==> src/rtl/input_debounce.sv <==
// input_debounce: synchronizes a raw asynchronous input and debounces it into a clean level with rise/fall pulses.
// Optional rejected-bounce counter (glitch_clr/glitch_cnt) is enabled by defining INPUT_DEBOUNCE_GLITCH_CNT_EN.
module input_debounce #(
   parameter int SYNC_STAGES     = 2,
   parameter int DEBOUNCE_CYCLES = 4
) (
   input  logic       clk,
   input  logic       reset,
   input  logic       din,
`ifdef INPUT_DEBOUNCE_GLITCH_CNT_EN
   input  logic       glitch_clr,
   output logic [7:0] glitch_cnt,
`endif
   output logic       dout,
   output logic       rise,
   output logic       fall,
   output logic       busy
);
   localparam int CNT_W = $clog2(DEBOUNCE_CYCLES);
   localparam logic [CNT_W-1:0] CNT_MAX = CNT_W'(DEBOUNCE_CYCLES - 1);

   if (SYNC_STAGES < 2) begin : g_bad_sync
      $error("input_debounce: SYNC_STAGES must be >= 2");
   end
   if (DEBOUNCE_CYCLES < 2) begin : g_bad_deb
      $error("input_debounce: DEBOUNCE_CYCLES must be >= 2");
   end

   typedef enum logic [1:0] {LO, QUAL_HI, HI, QUAL_LO} state_t;

   state_t                 state_q, state_d;
   logic [SYNC_STAGES-1:0] sync_q, sync_d;
   logic [CNT_W-1:0]       cnt_q, cnt_d;
   logic                   dout_q, dout_d, rise_q, rise_d, fall_q, fall_d, busy_q, busy_d;
   logic                   s;

   assign s = sync_q[SYNC_STAGES-1];

   always_comb begin
      sync_d  = {sync_q[SYNC_STAGES-2:0], din};
      state_d = state_q;
      cnt_d   = cnt_q;
      dout_d  = dout_q;
      rise_d  = 1'b0;
      fall_d  = 1'b0;
      case (state_q)
         LO: if (s) begin
            state_d = QUAL_HI;
            cnt_d   = CNT_W'(1);
         end
         QUAL_HI: if (!s) begin
            state_d = LO;
            cnt_d   = '0;
         end else if (cnt_q == CNT_MAX) begin
            state_d = HI;
            dout_d  = 1'b1;
            rise_d  = 1'b1;
            cnt_d   = '0;
         end else cnt_d = cnt_q + CNT_W'(1);
         HI: if (!s) begin
            state_d = QUAL_LO;
            cnt_d   = CNT_W'(1);
         end
         QUAL_LO: if (s) begin
            state_d = HI;
            cnt_d   = '0;
         end else if (cnt_q == CNT_MAX) begin
            state_d = LO;
            dout_d  = 1'b0;
            fall_d  = 1'b1;
            cnt_d   = '0;
         end else cnt_d = cnt_q + CNT_W'(1);
         default: begin
            state_d = LO;
            dout_d  = 1'b0;
            cnt_d   = '0;
         end
      endcase
      busy_d = (state_d == QUAL_HI) || (state_d == QUAL_LO);
   end

`ifdef INPUT_DEBOUNCE_GLITCH_CNT_EN
   logic [7:0] glitch_q, glitch_d;
   logic       abort;
   // An abort is any qualification that sees the original level again before acceptance.
   assign abort = (state_q == QUAL_HI && !s) || (state_q == QUAL_LO && s);
   always_comb
      glitch_d = glitch_clr ? 8'd0 : (abort && glitch_q != 8'hff) ? glitch_q + 8'd1 : glitch_q;
   assign glitch_cnt = glitch_q;
`endif

   always_ff @(posedge clk or posedge reset) begin
      if (reset) begin
         state_q  <= LO;
         sync_q   <= '0;
         cnt_q    <= '0;
         dout_q   <= 1'b0;
         rise_q   <= 1'b0;
         fall_q   <= 1'b0;
         busy_q   <= 1'b0;
`ifdef INPUT_DEBOUNCE_GLITCH_CNT_EN
         glitch_q <= 8'd0;
`endif
      end else begin
         state_q  <= state_d;
         sync_q   <= sync_d;
         cnt_q    <= cnt_d;
         dout_q   <= dout_d;
         rise_q   <= rise_d;
         fall_q   <= fall_d;
         busy_q   <= busy_d;
`ifdef INPUT_DEBOUNCE_GLITCH_CNT_EN
         glitch_q <= glitch_d;
`endif
      end
   end

   assign dout = dout_q;
   assign rise = rise_q;
   assign fall = fall_q;
   assign busy = busy_q;
endmodule
==> config.mk <==
export PLATFORM = asap7
export DESIGN_NAME = input_debounce
export DESIGN_NICKNAME = d
export VERILOG_FILES = /design/src/rtl/input_debounce.sv
export SDC_FILE = /design/constraint.sdc
export NUM_CORES = 1
export LEC_CHECK = 0
export ABC_AREA = 1
export BUFFER_PORTS_ARGS = -buffer_cell BUFx2_ASAP7_75t_R
export CORE_MARGIN = 0.5
export CORE_UTILIZATION = 40
export CORNER = BC
export CTS_BUF_LIST = BUFx16f_ASAP7_75t_R
export DETAILED_ROUTE_END_ITERATION = 12
export GPL_TIMING_DRIVEN = 1
export PLACE_DENSITY = 0.6
export SLEW_MARGIN = 40
export SYNTH_ARGS = -nofsm -noshare
export SYNTH_HDL_FRONTEND = slang
export SYNTH_SLANG_ARGS = --single-unit
export TNS_END_PERCENT = 50
==> constraint.sdc <==
# times in ps, capacitances in fF
create_clock -name clk -period 155 [get_ports clk]
set_input_delay 23.25 -clock clk [delete_from_list [all_inputs] [get_ports clk]]
set_output_delay 23.25 -clock clk [all_outputs]
set_load 1 [all_outputs]
==> asap7_excerpts/config.mk <==
# Excerpt of asap7/config.mk
# A value set with ?= is a default, which the design's own settings replace.
export DONT_USE_CELLS          = *x1p*_ASAP7* *xp*_ASAP7*
export DONT_USE_CELLS          += SDF* ICG*
export MIN_ROUTING_LAYER       ?= M2
export MIN_CLK_ROUTING_LAYER   ?= M4
export MAX_ROUTING_LAYER       ?= M7
==> asap7_excerpts/tech.lef <==
# Excerpt of asap7/lef/asap7_tech_1x_201209.lef
LAYER M1
  TYPE ROUTING ;
  DIRECTION VERTICAL ;
  PITCH 0.036 ;
  WIDTH 0.018 ;
END M1
LAYER M2
  TYPE ROUTING ;
  DIRECTION HORIZONTAL ;
  WIDTH 0.018 ;
  PITCH 0.045 0.036 ;
END M2
LAYER M3
  TYPE ROUTING ;
  DIRECTION VERTICAL ;
  PITCH 0.036 ;
  WIDTH 0.018 ;
END M3
LAYER M4
  TYPE ROUTING ;
  DIRECTION HORIZONTAL ;
  PITCH 0.048 ;
  WIDTH 0.024 ;
END M4
LAYER M5
  TYPE ROUTING ;
  DIRECTION VERTICAL ;
  PITCH 0.048 ;
  WIDTH 0.024 ;
END M5
LAYER M6
  TYPE ROUTING ;
  DIRECTION HORIZONTAL ;
  PITCH 0.064 ;
  WIDTH 0.032 ;
END M6
LAYER M7
  TYPE ROUTING ;
  DIRECTION VERTICAL ;
  PITCH 0.064 ;
  WIDTH 0.032 ;
  TYPE ROUTING ;
  DIRECTION VERTICAL ;
END M7
# Excerpt of asap7/lef/asap7sc7p5t_28_R_1x_220121a.lef
SITE asap7sc7p5t
  CLASS CORE ;
  SIZE 0.054 BY 0.270 ;
END asap7sc7p5t
==> asap7_excerpts/setRC.tcl <==
# Excerpt of asap7/setRC.tcl
# Resistance in kohm and capacitance in fF, per um of wire. Final timing uses extracted values instead.
set_layer_rc -layer M2 -resistance 4.62311E-02 -capacitance 1.84542E-01
set_layer_rc -layer M3 -resistance 3.63251E-02 -capacitance 1.53955E-01
set_layer_rc -layer M4 -resistance 2.03083E-02 -capacitance 1.89434E-01
set_layer_rc -layer M5 -resistance 1.93005E-02 -capacitance 1.71593E-01
set_layer_rc -layer M6 -resistance 1.18619E-02 -capacitance 1.76146E-01
set_layer_rc -layer M7 -resistance 1.25311E-02 -capacitance 1.47030E-01
set_wire_rc -signal -resistance 3.23151E-02 -capacitance 1.73323E-01
set_wire_rc -clock -resistance 5.13971E-02 -capacitance 1.44549E-01
==> asap7_excerpts/cells.lib <==
/* Excerpt of the cell library that the flow read, with its values unchanged. Cells: for some kinds
   of gate, the type with the most instances after synthesis of the first run. Some cells of the
   worst setup path after synthesis of the first run are included. Delay tables are given for some
   arcs of that path. All files have the units and conditions of the first. Other cells, attributes
   and tables are omitted. */
/* asap7/lib/NLDM/asap7sc7p5t_INVBUF_RVT_FF_nldm_220122.lib.gz */
library (asap7sc7p5t_INVBUF_RVT_FF_nldm_211120) {
  delay_model : table_lookup;
  capacitive_load_unit (1,ff);
  leakage_power_unit : "1pW";
  time_unit : "1ps";
  voltage_unit : "1V";
  nom_temperature : 0;
  nom_voltage : 0.77;
  operating_conditions (PVT_0P77V_0C) {
    process : 1;
    temperature : 0;
    voltage : 0.77;
  }
  lu_table_template (delay_template_7x7_x1) {
    variable_1 : input_net_transition;
    variable_2 : total_output_net_capacitance;
  }
  cell (INVx1_ASAP7_75t_R) {
    area : 0.04374;
    leakage_power () {
      value : 32.6162;
    }
    pin (Y) {
      direction : output;
      function : "!A";
    }
    pin (A) {
      direction : input;
      capacitance : 0.683716;
    }
  }
  cell (INVx4_ASAP7_75t_R) {
    area : 0.08748;
    pin (Y) {
      direction : output;
      function : "!A";
      timing () {
        related_pin : "A";
        timing_sense : negative_unate;
        timing_type : combinational;
        cell_rise (delay_template_7x7_x1) {
          index_1 ("5, 10, 20, 40, 80, 160, 320");
          index_2 ("2.88, 5.76, 11.52, 23.04, 46.08, 92.16, 184.32");
          values ( \
            "4.96715, 6.92982, 10.8259, 18.5034, 33.8293, 64.4853, 125.813", \
            "6.37304, 8.66203, 12.5825, 20.2706, 35.6585, 66.3182, 127.541", \
            "8.36715, 11.3592, 15.9754, 23.7326, 39.1023, 69.7476, 131.038", \
            "11.0882, 15.041, 21.2557, 30.6438, 46.227, 76.6859, 138.175", \
            "14.8616, 20.26, 28.5078, 41.0482, 59.808, 90.3756, 151.454", \
            "20.4777, 27.5281, 38.6794, 55.2706, 80.6182, 118.057, 180.04", \
            "28.8855, 38.342, 52.9133, 75.3849, 109.397, 159.118, 234.231" \
          );
        }
      }
    }
    pin (A) {
      direction : input;
      capacitance : 2.5933;
    }
  }
}
/* asap7/lib/NLDM/asap7sc7p5t_OA_RVT_FF_nldm_211120.lib.gz */
library (asap7sc7p5t_OA_RVT_FF_nldm_211120) {
  cell (OAI21x1_ASAP7_75t_R) {
    area : 0.11664;
    leakage_power () {
      value : 91.5746;
    }
    pin (Y) {
      direction : output;
      function : "(!A1 * !A2) + (!B)";
    }
    pin (A1) {
      direction : input;
      capacitance : 1.23921;
    }
    pin (A2) {
      direction : input;
      capacitance : 1.07892;
    }
    pin (B) {
      direction : input;
      capacitance : 1.37889;
    }
  }
}
/* asap7/lib/NLDM/asap7sc7p5t_SIMPLE_RVT_FF_nldm_211120.lib.gz */
library (asap7sc7p5t_SIMPLE_RVT_FF_nldm_250407) {
  lu_table_template (delay_template_7x7) {
    variable_1 : input_net_transition;
    variable_2 : total_output_net_capacitance;
  }
  cell (NAND2x1_ASAP7_75t_R) {
    area : 0.08748;
    cell_leakage_power : 73.0228;
    leakage_power () {
      value : 73.0228;
    }
    pin (Y) {
      direction : output;
      function : "(!A) + (!B)";
    }
    pin (A) {
      direction : input;
      capacitance : 1.07898;
    }
    pin (B) {
      direction : input;
      capacitance : 1.08055;
    }
  }
  cell (NAND2x2_ASAP7_75t_R) {
    area : 0.1458;
    pin (Y) {
      direction : output;
      function : "(!A) + (!B)";
      timing () {
        related_pin : "B";
        timing_sense : negative_unate;
        timing_type : combinational;
        cell_fall (delay_template_7x7) {
          index_1 ("5, 10, 20, 40, 80, 160, 320");
          index_2 ("1.44, 2.88, 5.76, 11.52, 23.04, 46.08, 92.16");
          values ( \
            "5.19586, 6.74077, 9.7204, 15.5943, 27.2733, 50.5912, 97.2108", \
            "6.33679, 8.18775, 11.2237, 17.1119, 28.8092, 52.1383, 98.758", \
            "7.66387, 10.1078, 13.9841, 20.1783, 31.9038, 55.2383, 101.869", \
            "9.16517, 12.4305, 17.5801, 25.558, 38.0818, 61.4642, 108.167", \
            "10.6479, 14.888, 21.7986, 32.4248, 48.6971, 73.8867, 120.57", \
            "11.4928, 17.1735, 26.2761, 40.5253, 62.1803, 94.8745, 145.462", \
            "10.3385, 17.9382, 30.049, 48.7805, 77.8976, 121.511, 187.362" \
          );
        }
      }
    }
    pin (A) {
      direction : input;
      capacitance : 2.09909;
    }
    pin (B) {
      direction : input;
      capacitance : 2.22176;
    }
  }
}
/* asap7/lib/NLDM/asap7sc7p5t_SEQ_RVT_FF_nldm_220123.lib */
library (asap7sc7p5t_SEQ_RVT_FF_nldm_220123) {
  lu_table_template (delay_template_7x7) {
    variable_1 : input_net_transition;
    variable_2 : total_output_net_capacitance;
  }
  cell (DFFASRHQNx1_ASAP7_75t_R) {
    area : 0.37908;
    leakage_power () {
      value : 190.671;
    }
    pin (QN) {
      direction : output;
      function : "IQN";
      timing () {
        related_pin : "CLK";
        timing_sense : non_unate;
        timing_type : rising_edge;
        cell_fall (delay_template_7x7) {
          index_1 ("5, 10, 20, 40, 80, 160, 320");
          index_2 ("0.72, 1.44, 2.88, 5.76, 11.52, 23.04, 46.08");
          values ( \
            "36.5224, 40.4407, 46.7566, 56.3899, 71.9257, 99.6584, 153.253", \
            "38.0546, 41.9779, 48.2945, 57.9249, 73.4601, 101.169, 154.744", \
            "40.8568, 44.7739, 51.0991, 60.73, 76.2625, 103.966, 157.508", \
            "45.0069, 48.9207, 55.2367, 64.8754, 80.4174, 108.155, 161.747", \
            "50.5199, 54.4289, 60.7485, 70.3828, 85.9414, 113.695, 167.257", \
            "57.7569, 61.6462, 67.9493, 77.5765, 93.1119, 120.851, 174.49", \
            "66.8251, 70.6945, 76.9778, 86.5942, 102.135, 129.85, 183.41" \
          );
        }
      }
    }
    pin (CLK) {
      direction : input;
      capacitance : 0.503152;
    }
    pin (D) {
      direction : input;
      capacitance : 0.623429;
    }
    pin (RESETN) {
      direction : input;
      capacitance : 0.802909;
    }
    pin (SETN) {
      direction : input;
      capacitance : 1.16446;
    }
    ff (IQN,IQNN) {
      clear : "!SETN";
      clocked_on : "CLK";
      next_state : "!D";
      preset : "!RESETN";
    }
  }
}
=== Use of the excerpt's cells after synthesis of the first run ===
{| class="wikitable"
|+ Cells by type
! cell type !! count !! area of all instances (µm²)
|-
| DFFASRHQNx1 || 9 || 3.412
|-
| INVx1 || 8 || 0.350
|-
| NAND2x1 || 5 || 0.437
|-
| OAI21x1 || 4 || 0.467
|-
| NAND2x2 || 3 || 0.437
|-
| INVx4 || 1 || 0.087
|-
| other types (10) || 12 || 1.283
|-
| total || 42 || 6.474
|}

=== Slew, load and delay along the worst setup path after synthesis of the first run ===
OpenSTA, ideal clock, no wires.

* Path kind: reg-to-reg
* Launch clock arrival: 0.0 ps

{| class="wikitable"
|+ Arc by arc
! cell type !! arc !! transitions !! input slew (ps) !! load capacitance (fF) !! cell delay (ps) !! arrival at the output (ps)
|-
| DFFASRHQNx1 || CLK -> QN || rise -> fall || 0.0 || 6.26 || 56.2 || 56.2
|-
| NOR2x2 || B -> Y || fall -> rise || 42.7 || 3.46 || 16.7 || 72.9
|-
| NAND2x2 || B -> Y || rise -> fall || 21.9 || 7.48 || 16.2 || 89.2
|-
| INVx4 || A -> Y || fall -> rise || 22.6 || 2.22 || 8.0 || 97.2
|-
| NAND2x2 || B -> Y || rise -> fall || 9.3 || 3.36 || 8.5 || 105.7
|-
| NAND2x2 || A -> Y || fall -> rise || 12.2 || 0.62 || 8.8 || 114.4
|}

* Data arrival time: 114.4 ps
* Data required time: 140.2 ps
* Slack: 25.7 ps

==> impl.org, run 1 <==
** Outcome
- The run finished with clean final reports.

** Routing
- Number of vias after detailed routing :: 355
- Final WL :: about 70 µm
- Routed length per placed instance :: between 0.7 and 0.8 µm
- For this block, the initial DRC count from the detailed router was 1.
- The first detailed-routing pass took 2 iterations.
- Once detail routing completed, the nets flagged for antenna violations numbered 0.
- Dividing the detail-routed via count by the number of cells gives between 3 and 4.
- In the routed design, unresolved DRC markers number 0.

** Run
- Max-cap violations in this run came to 0.

** Timing
- RSZ-0062 raised after global routing :: no
- For the pin with the worst max-slew slack, the measured transition is ~55 ps.
- Measured against its own limit, the worst slew margin works out to around 83%.
- Final setup fails :: 0
- Minimum clock period after layout :: 146.1 ps
- Final hold vios :: 0
- On the final layout, the worst clock skew is 0.8013 ps.
- Final critical-path share of the clock period :: 94.27%
- Max Clock Freq :: 6.844 GHz
- In the final timing run, aggregate negative setup slack is 0 ps.
- Pins over their slew limit :: 0

** Clock network
- CTS max path bufs :: 2
- Post-CTS repair changed the size of 0 cells.
- In this run, CTS created clock tree buffers numbering 3.
- Clock tree synthesis found a total of 9 sinks.
- Worst-skew pair later-pin latency :: approximately 27 ps
- Master cell of the clock root buffer :: BUFx16f_ASAP7_75t_R
- TritonCTS clock tree :: done
- Max H-tree Level :: 1
- Clock-pin slew of the registers on the worst-case setup and hold paths :: roughly 5.8 ps

** Pwr
- Summed over all nets, the switching power comes to between 0.00015 and 0.0002 W.
- Internal power :: about 0.00036 W
- In this run, the combinational gates consume 32.0% of the power.
- Static Leakage :: approximately 4.5 nW
- Of the total power, registers draw between 20% and 30%.
- PD cells :: approximately 57,000 nW/µm²
- Portion of total power attributed to the clock network :: 42.0%
- Net switching is between 30% and 40% of the power.
- The worst-case IR drop observed on VDD is between 10 and 15 mV.

** Placed design
- Routability congestion estimate from global placement :: roughly 0.52
- Port Buffer Count :: 6
- Detailed placement ended at an HPWL of 57.10 µm.

** Worst hold path
- Worst hold path type :: in2async

** Setup path
- Following the worst setup path forward leads to its endpoint at busy.
- The largest single stage delay on the critical path is between 40 and 50 ps.
- The critical path goes through BUFx3 > INVx1 > BUFx2.
- The slowest stage of the critical path belongs to the cell DFFASRHQNx1_ASAP7_75t_R.
- Required time reported for the critical path endpoint :: about 130 ps
- Worst Setup Start Kind :: register
- The worst register-to-register path begins at state_q[1].
- STA classifies the critical path endpoint as an output pin.
- Worst-case reg-to-reg path depth :: 4
- The setup path with the least slack is of type reg2out.
- In this run the worst setup path begins at state_q[0].
- Arrival time of the worst setup path :: about 120 ps
- The endpoint identified for the worst register-to-register timing path is dout.
- Largest fanout on the critical path :: 4
- In this run the register-to-register setup slack is between 30 and 40 ps.

** Yosys
- The mapped netlist covers 6.474 µm².
- Proportion of synthesized chip area in sequential cells :: between 50% and 60%
- Number of distinct library cells after synthesis :: 16
- Total number of yosys warnings :: 1
- Average cell area after synthesis :: 0.1541 µm²
- Synth Register Bits :: 9
- After technology mapping, the gate count stands at 42.

** Global route
- Global routing used under 10% of the available tracks across all layers.
- The via count of the first global-routing pass came to roughly 350.
- Entering global routing, the biggest net connects 10 pins.
- The first global-routing pass estimated approximately 130 µm of wire.
- Overflow left after global routing :: 0

** Final layout
- Area growth, synth to finish :: 42.78%
- At the end of the flow the core is filled with cells to between 60% and 70%.
- Final #Nets :: 66
- Cells with a size suffix above 1 make up between 30% and 40% of the layout.
- The repair_antennas step left the layout with diodes totalling 0.

** Floorplanning
- 7 I/O pins were placed.
- In this run the standard cell core region covers between 10 and 15 µm².
- Die area :: around 25 µm²
- In this run the vertical extent of the chip is roughly 5.0 µm.
- Cell row count :: 14
- Once the floorplan was initialized, standard cells occupied between 40% and 50% of the core.
- From left edge to right edge, the die measures 5.022 µm.
-- power groups by stage --
stage / sequential [W] / combinational, W / clock, W
after floorplan: 0.000147 / 0.000125 / 0
final: 0.000138 / 0.000169 / 0.000222
after global placement: 0.000138 / 0.000169 / 0
after detailed placement: 0.000138 / 0.000169 / 0
after global routing: 0.000139 / 0.000178 / 0.000228
after CTS: 0.000138 / 0.000170 / 0.000224
-- flip-flops by register name (all words and copies together) (netlist names) --
register  cells
fall          1
state_q       2
dout          1
sync_q        2
cnt_q         2
rise          1
-- layer usage --
layer / global-route usage [%] / wire length, µm
M2: 8.627 / 23
M3: 8.417 / 36
M4: 2.974 / 5
M5: 3.276 / 4
M6: 0 / 0
M7: 0 / 0
-- layout by cell type (no fill, tap or decap) --
cell | netlist | routed
OAI21x1_ASAP7_75t_R | 4 | 4
NOR2x1_ASAP7_75t_R | 2 | 2
XNOR2x1_ASAP7_75t_R | 1 | 1
NAND2x1_ASAP7_75t_R | 5 | 5
INVx2_ASAP7_75t_R | 1 | 1
BUFx3_ASAP7_75t_R | 1 | 2
DFFASRHQNx1_ASAP7_75t_R | 9 | 9
XOR2x1_ASAP7_75t_R | 1 | 1
INVx4_ASAP7_75t_R | 1 | 1
BUFx2_ASAP7_75t_R | 0 | 7
NOR2x2_ASAP7_75t_R | 1 | 1
TIEHIx1_ASAP7_75t_R | 1 | 9
NAND2x2_ASAP7_75t_R | 3 | 3
AND2x2_ASAP7_75t_R | 1 | 1
INVx5_ASAP7_75t_R | 1 | 1
INVx1_ASAP7_75t_R | 8 | 9
BUFx16f_ASAP7_75t_R | 0 | 3
AOI21x1_ASAP7_75t_R | 2 | 2
-- cell families after synthesis --
logic type | after synthesis | synth area share, %
other | 1 | 0.6757
XOR/XNOR | 2 | 5.405
buffers and inverters | 12 | 10.59
flip-flops | 9 | 52.70
AND/OR/NAND/NOR | 12 | 19.82
AO/OA/AOI/OAI | 6 | 10.81
-- layout make-up --
type                    instances  area (µm²)
clock buffers                   3      0.9623
well taps                      28      0.8165
multi-input cells              20       2.333
clock inverters                 1     0.04374
inverters                      11      0.5978
repair buffers                  9      0.6853
tie cells                       9      0.3937
flip-flops and latches          9       3.412
fillers                        92       5.657
-- synth_stat cells, drive strengths merged --
master | number | area (µm²)
AND2 | 1 | 0.08748
AOI21 | 2 | 0.2333
XOR2 | 1 | 0.1750
NAND2 | 8 | 0.8748
BUF | 1 | 0.08748
NOR2 | 3 | 0.3208
OAI21 | 4 | 0.4666
XNOR2 | 1 | 0.1750
INV | 11 | 0.5978
DFFASRHQN | 9 | 3.412
TIEHI | 1 | 0.04374
-- critical path: cells and delay by family, from the launching register on --
kind	cells	cell delay, ps
flip-flops	1	48
buffers and inverters	3	48
-- repair_timing --
item / in CTS / in global routing
setup buffers: 0 / 0
hold buffers: 1 / 0
hold endpoints to repair: 1 / 0
-- per-stage QoR --
| stage | hold slack, ps | instance area, µm² | power, W | setup WS (ps) | std cells |
|---|---|---|---|---|---|
| after CTS | 7.956 | 9.244 | 0.0005323 | 9.044 | 90 |
| final | 7.492 | 9.244 | 0.0005285 | 8.879 | 90 |
| after global placement | 24.37 | 8.165 | 0.0003070 | 33.58 | 85 |
| after detailed placement | 24.34 | 8.165 | 0.0003077 | 33.38 | 85 |
| after global routing | 8.073 | 9.244 | 0.0005452 | 6.312 | 90 |
| after floorplan | 13.28 | 6.823 | 0.0002715 | 25.73 | 50 |
-- worst min-delay path by stage --
stage                     slack, ps  depth (start not counted)         to   from
after floorplan                  13                          0  sync_q[0]    din
after global placement           24                          1  sync_q[0]    din
after detailed placement         24                          1  sync_q[0]    din
after CTS                         8                          2  sync_q[1]  reset
after global routing              8                          2  sync_q[0]    din
final                             7                          2       fall  reset
(Power assumes the default switching activity.)
==> run 2, diff against run 1 <==
- CTS_BUF_LIST: BUFx16f_ASAP7_75t_R -> BUFx8_ASAP7_75t_R
- SETUP_SLACK_MARGIN: default -> 15.0
==> impl.org, run 2 (synthesis results as in run 1) <==
** Outcome
- Status :: finished clean

** Timing
- The number of endpoints failing setup at the final stage is 0 (unchanged).
- The final sum of negative setup slack was 0 ps (unchanged).
- Slew Limit Headroom :: 82.98% (about the same)
- Minimum clock period after layout :: 134.8 ps (-11.34 ps)
- The final max-slew violation count came to 0 (unchanged).
- Worst-Margin Slew :: 54.46 ps (-0.1521 ps)
- RSZ-0062 raised after global routing :: no
- The smallest setup slack after layout was 20.22 ps (+11.34 ps).
- Max Clock Freq :: 7.419 GHz (+8.4%)
- The final count of hold timing violations is 0 (unchanged).
- The ratio of final minimum period to clock period came to 86.96% (-7.3 points).
- Max Clock Skew :: 0.6434 ps (-0.1579 ps)

** Final layout
- The net count reported at finish came to 68 (+3.0%).
- Multi-input gate area :: 2.333 µm² (unchanged)
- Final core utilization :: 60.37% (-1.7 points)
- From synthesis to final layout, the design area changed by 38.95%.
- Area of all placed cells without fillers :: 8.996 µm² (-2.7%)
- Fillers :: 96 (+4.3%)
- Registers with the most flip-flops :: cnt_q (2), state_q (2), sync_q (2)
- Diodes inserted :: 0 (unchanged)
- The ratio of cells with drive above 1 in the final layout is 35.94% (+3.7 points).
- The area taken by flip-flops and latches came to 3.412 µm² (unchanged).
- In the layout the commonest cells are 9 x DFFASRHQNx1_ASAP7_75t_R, 9 x TIEHIx1_ASAP7_75t_R, 8 x INVx1_ASAP7_75t_R.

** Global route
- GRT M3 Usage :: 7.989% (-0.43 points)
- The routing usage on M2 was 9.331% (+0.70 points).
- Vias in the first global route :: 342 (-1.2%)
- Total routing resource utilization after global routing :: 4.604% (-0.066 points)
- M2 is the most crowded layer.
- Overflow left after global routing :: 0 (unchanged)
- Pin count of the biggest net entering global routing :: 10 (unchanged)
- M4 capacity usage during global routing :: 2.416% (-0.56 points)
- Global-route wire length before repair :: 129 µm (+0.78%)

** Floorplanning
- The area of the core region came to 14.90 µm² (unchanged).
- Initial core utilization :: 43.45% (unchanged)
- Number of primary I/O pins :: 7 (unchanged)
- Horizontal die dimension :: 5.022 µm (unchanged)
- Die area :: 25.22 µm² (unchanged)
- The number of rows in the core area is 14 (unchanged).
- Die Span Y :: 5.022 µm (unchanged)

** Pwr
- Peak ir drop on the vdd network :: 8.332 mV (-30%)
- Static Leakage :: 4.078 nW (-8.4%)
- Final Power :: 0.0004441 W (-16%)
- The total power per unit cell area is 49,370 nW/µm² (-14%).

** Routing
- Via count normalized by instance count :: 3.946 (about the same)
- The wire length reported by the detailed router came to 70 µm (unchanged).
- Number of vias after detailed routing :: 363 (+2.3%)
- Detail Route Antenna Nets :: 0 (unchanged)
- The post-detailed-route DRC marker count is 0 (unchanged).
- M4 layer wire length in the routed design :: 5 µm (unchanged)
- Count of routing violations after the opening detailed-route iteration :: 1 (unchanged)
- Routed length per placed instance :: 0.7609 µm (-2.2%)
- The total routed wire length on the M2 layer was 26 µm (+13%).
- TritonRoute pass-1 iters :: 2 (unchanged)
- Amount of wire on M3 after detailed routing :: 35 µm (-2.8%)

** Setup path
- The critical path required time was 132 ps (about the same).
- CP max stage delay :: 42 ps (-6 ps)
- Arrival time of the worst setup path :: 112 ps (-11 ps)
- WS Path Type :: reg2out
- Top delay family on crit path :: flip-flops
- Crit-path cells :: BUFx3 > INVx2 > BUFx2
- STA classifies the critical path startpoint as a register.
- Slowest-stage cell, CP :: DFFASRHQNx1_ASAP7_75t_R
- The worst setup path is captured at an output pin.
- Sum of buffers and inverters on the critical path :: 3 (unchanged)
- The biggest fanout along the worst timing path came to 2 (-2).

** Placed design
- Post-placement cell area :: 8.165 µm² (unchanged)
- Routability congestion estimate from global placement :: 0.5176 (unchanged)
- The port buffer count came to 6 (unchanged).
- Worst-case setup slack after placement :: 33.38 ps (unchanged)
- Detailed placer's ending HPWL :: 57.10 µm (unchanged)

** Clock network
- Number of sinks on the clock net :: 9 (unchanged)
- The number of clock buffers inserted by TritonCTS was 3 (unchanged).
- The maximum level of the CTS H-tree was 1 (unchanged).
- The clock-pin slew reported for the worst setup and hold paths after clock tree synthesis was 8 ps (+2 ps).
- CTS max path bufs :: 2 (unchanged)
- TritonCTS clock tree :: done
- Master cell of the clock root buffer :: BUFx8_ASAP7_75t_R
- The worst-skew pair later-pin latency is 31 ps (+5 ps).

** Run
- The number of violations of the max-capacitance limit is 0 (unchanged).

** Worst hold path
- The path class of the tightest hold or removal check is in2async.
[run 2: changes by cell type in the layout (fill, tap and decap cells not counted)]
cell                 previous run  this run
BUFx3_ASAP7_75t_R               2         4
BUFx8_ASAP7_75t_R               0         3
INVx2_ASAP7_75t_R               1         2
BUFx16f_ASAP7_75t_R             3         0
INVx1_ASAP7_75t_R               9         8
[run 2: power by group]
group	internal, W	switching, W
Combinational	0.0000848	0.000104
Sequential	0.000110	0.0000239
Clock	0.0000886	0.0000321
[run 2: per-stage QoR]
| stage | std cells | hold slack [ps] |
|---|---|---|
| global route | 92 | 2.547 |
| CTS | 92 | 2.642 |
| finish | 92 | 2.372 |
| detailed placement | 85 | 24.34 |
| floorplan | 50 | 13.28 |
| global placement | 85 | 24.37 |
[run 2: worst paths after layout]
check / startpoint / to / slack, ps / cells past startpoint
max in group asynchronous: reset / cnt_q[1] / 142 / 2
worst max-delay path: state_q[0] / busy / 20 / 3
worst min register to register: sync_q[0] / sync_q[1] / 33 / 1
worst min-delay path: reset / dout / 2 / 2
worst max register to register: state_q[0] / dout / 28 / 6
min in group clk: din / sync_q[0] / 3 / 2
[run 2: final cells by class]
class                      instances  area share, %
tap                               28          9.076
timing repair buffer              11          9.562
multi-input combinational         20          25.93
sequential                         9          37.93
tie                                9          4.376
clock inverter                     1         0.4862
inverter                          11          6.807
clock buffer                       3          5.835
[run 2: worst reg2reg max path, delay by kind of cell, from the launching register on]
family | cells | stage delay, ps
buf+inv | 2 | 28
flops | 1 | 42
simple gates | 4 | 43
[run 2: routing by layer]
layer	part of all wire (%)	vias up
M5	5.7	0
M7	0	-
M3	50	12
M1	-	149
M4	7.1	7
M2	37	195
M6	0	0
[run 2: repair_timing]
| action | CTS | global route |
|---|---|---|
| setup endpoints to repair | 1 | 1 |
| endpoints found under the hold margin | 1 | 0 |
| hold buffers | 1 | 0 |
| gates resized for setup | 0 | 1 |
| setup buffers | 2 | 0 |
==> run 3, diff against run 2 <==
- CELL_PAD_IN_SITES_DETAIL_PLACEMENT: default -> 0
- CELL_PAD_IN_SITES_GLOBAL_PLACEMENT: default -> 2
- CORE_MARGIN: 0.5 -> 1
- CORE_UTILIZATION: 40 -> 39
- PLACE_DENSITY: 0.6 -> 0.79
==> impl.org, run 3 (synthesis results as in run 1) <==
** Outcome
- The flow ran to the end, and the final reports show no timing, DRC or antenna violations.

** Setup path
- CP max stage delay :: 42 ps (about the same)
- In this run the critical register-to-register path is launched from state_q[0].
- The worst setup path is of the reg2out kind.
- Arrival time of the worst setup path :: 111 ps (about the same)
- Worst Setup SP :: state_q[0]
- Worst Setup Start Kind :: register
- The worst setup path is captured at an output pin.
- Broken down by cell family, the worst path's largest delay share belongs to flip-flops.
- Slowest-stage cell, CP :: DFFASRHQNx1_ASAP7_75t_R
- The biggest fanout along the worst timing path came to 2 (unchanged).
- The critical path required time is 132 ps (about the same).
- The reg-to-reg setup timing slack came to 28 ps (about the same).
- Walking the worst path, the cells encountered are BUFx3 > INVx2 > BUFx2.
- Sum of buffers and inverters on the critical path :: 3 (unchanged)

** Placed design
- The port buffer count came to 6 (unchanged).
- The worst slack at placement is 31.68 ps (-1.703 ps).
- Detailed placer's ending HPWL :: 73.40 µm (+29%)
- The placer congestion estimate is 0.4941 (-4.5%).

** Final layout
- Diodes inserted :: 0 (unchanged)
- Most used cells in the layout excluding fill and tap cells :: 9 x DFFASRHQNx1_ASAP7_75t_R, 9 x TIEHIx1_ASAP7_75t_R, 8 x INVx1_ASAP7_75t_R
- The largest registers in the layout are cnt_q (2), state_q (2), sync_q (2).
- The ratio of cells with drive above 1 in the final layout came to 35.94% (unchanged).
- Final #Nets :: 68 (unchanged)
- The area added between synthesis and finish was 38.95% (unchanged).

** Pwr
- The combinational share of power is 42.7% (about the same).
- Switching Power :: 0.0001661 W (+3.7%)
- Portion of total power attributed to the clock network :: 27.4% (+0.2 points)
- Sw frac :: 36.90% (+0.84 points)
- PD cells :: 50,040 nW/µm² (+1.4%)
- Peak ir drop on the vdd network :: 9.316 mV (+12%)
- The total internal power was 0.0002840 W (about the same).
- The sequential cell fraction of total power came to 29.9% (-0.4 points).
- Static Leakage :: 4.078 nW (unchanged)

** Clock network
- The clock-pin slew reported for the worst setup and hold paths after clock tree synthesis is 8 ps (about the same).
- Max H-tree Level :: 1 (unchanged)
- TritonCTS clock tree :: done
- CTS placed an instance of BUFx8_ASAP7_75t_R at the clock tree root.
- Number of sinks on the clock net :: 9 (unchanged)
- Clock buffer count from CTS :: 3 (unchanged)
- CTS max path bufs :: 2 (unchanged)
- Worst-skew pair later-pin latency :: 32 ps (about the same)

** Routing
- Count of routing violations after the opening detailed-route iteration :: 1 (unchanged)
- Final WL :: 91 µm (+30%)
- The detail-routed net length per standard cell was 0.9891 µm (+30%).
- DRC violations left :: 0 (unchanged)
- Detail Route Antenna Nets :: 0 (unchanged)
- Via count normalized by instance count :: 4.283 (+8.5%)
- The number of detailed-route iterations in the first pass was 2 (unchanged).
- The total via count in the routed design came to 394 (+8.5%).

** Worst hold path
- Worst hold path type :: in2reg
- Hold_sp :: din

** Timing
- Slew Limit Headroom :: 82.88% (-0.10 points)
- Final setup margin :: 20.45 ps (+0.2279 ps)
- The final count of hold timing violations came to 0 (unchanged).
- Final critical-path share of the clock period :: 86.81% (-0.15 points)
- The final critical-path required period is 134.6 ps (-0.2279 ps).
- The largest clock skew in the final design was 0.6808 ps (+0.03743 ps).
- The number of endpoints failing setup at the final stage was 0 (unchanged).
- The slew of the pin with the lowest slew margin is 54.79 ps (+0.3239 ps).
- The upper clock frequency limit was 7.432 GHz (+0.17%).
- The final sum of negative setup slack came to 0 ps (unchanged).
- The final max-slew violation count was 0 (unchanged).
- RSZ-0062 raised after global routing :: no

** Floorplanning
- Number of primary I/O pins :: 7 (unchanged)
- Die area :: 36.89 µm² (+46%)
- Initial core utilization :: 42.86% (-0.59 points)
- The number of rows in the core area is 14 (unchanged).
- The area of the core region was 15.10 µm² (+1.4%).
- The die extent in x is 6.074 µm (+21%).
- Die Span Y :: 6.074 µm (+21%)

** Run
- The number of violations of the max-capacitance limit is 0 (unchanged).

** Global route
- Total routing resource utilization after global routing :: 3.888% (-0.72 points)
- The global route total overflow was 0 (unchanged).
- The largest net degree at the start of global routing was 10 (unchanged).
- Vias in the first global route :: 403 (+18%)
- The wire length of the first global-routing pass was 162 µm (+26%).
## run 3: area by class of cell
class / count / area, µm²
Clock buffer: 3 / 0.5249
Clock inverter: 1 / 0.04374
Fill cell: 90 / 6.109
Inverter: 11 / 0.6124
Multi-Input combinational cell: 20 / 2.333
Sequential cell: 9 / 3.412
Tap cell: 28 / 0.8165
Tie cell: 9 / 0.3937
Timing Repair Buffer: 11 / 0.8602
## run 3: worst paths after layout
check / endpoint / cells past startpoint
worst min register to register: sync_q[1] / 1
min in group asynchronous: rise / 2
worst max-delay path: busy / 3
worst min-delay path: sync_q[0] / 2
worst max register to register: dout / 6
max in group asynchronous: cnt_q[1] / 2
## run 3: power by group through the flow
stage	clock network, W	logic, W	registers (W)
6_report	0.000123	0.000192	0.000135
5_1_grt	0.000126	0.000202	0.000137
4_1_cts	0.000124	0.000192	0.000135
3_5_place_dp	0	0.000172	0.000140
3_3_place_gp	0	0.000168	0.000138
2_1_floorplan	0	0.000125	0.000147
## run 3: routing by layer
metal,GRT usage (%),vias to the layer above,routed length [µm]
M1,-,150,-
M2,6.317,222,30
M3,7.525,16,48
M4,2.007,6,7
M5,3.519,0,5
M6,0,0,0
M7,0,-,0
## run 3: through the flow
stage / hold WS [ps] / instance area [µm²] / total power (W) / instances / utilization (%)
5_1_grt: 2.206 / 8.996 / 0.0004653 / 92 / 59.56
6_report: 2.370 / 8.996 / 0.0004501 / 92 / 59.56
3_3_place_gp: 24.45 / 8.165 / 0.0003061 / 85 / 54.05
3_5_place_dp: 24.40 / 8.165 / 0.0003118 / 85 / 54.05
4_1_cts: 2.544 / 8.981 / 0.0004507 / 92 / 59.46
2_1_floorplan: 13.28 / 6.823 / 0.0002715 / 50 / -
## run 3: what timing repair did
item,in CTS,in global routing
setup buffers,2,0
endpoints found under the setup margin,1,1
hold buffers,1,0
gates resized for setup,0,1
hold endpoints to repair,1,0
## run 3: worst reg2reg max path: stages, from the launching register on
cell,delay (ps)
DFFASRHQNx1_ASAP7_75t_R,42
BUFx3_ASAP7_75t_R,18
NOR2x2_ASAP7_75t_R,10
NAND2x2_ASAP7_75t_R,16
INVx4_ASAP7_75t_R,9
NAND2x2_ASAP7_75t_R,9
NAND2x2_ASAP7_75t_R,9
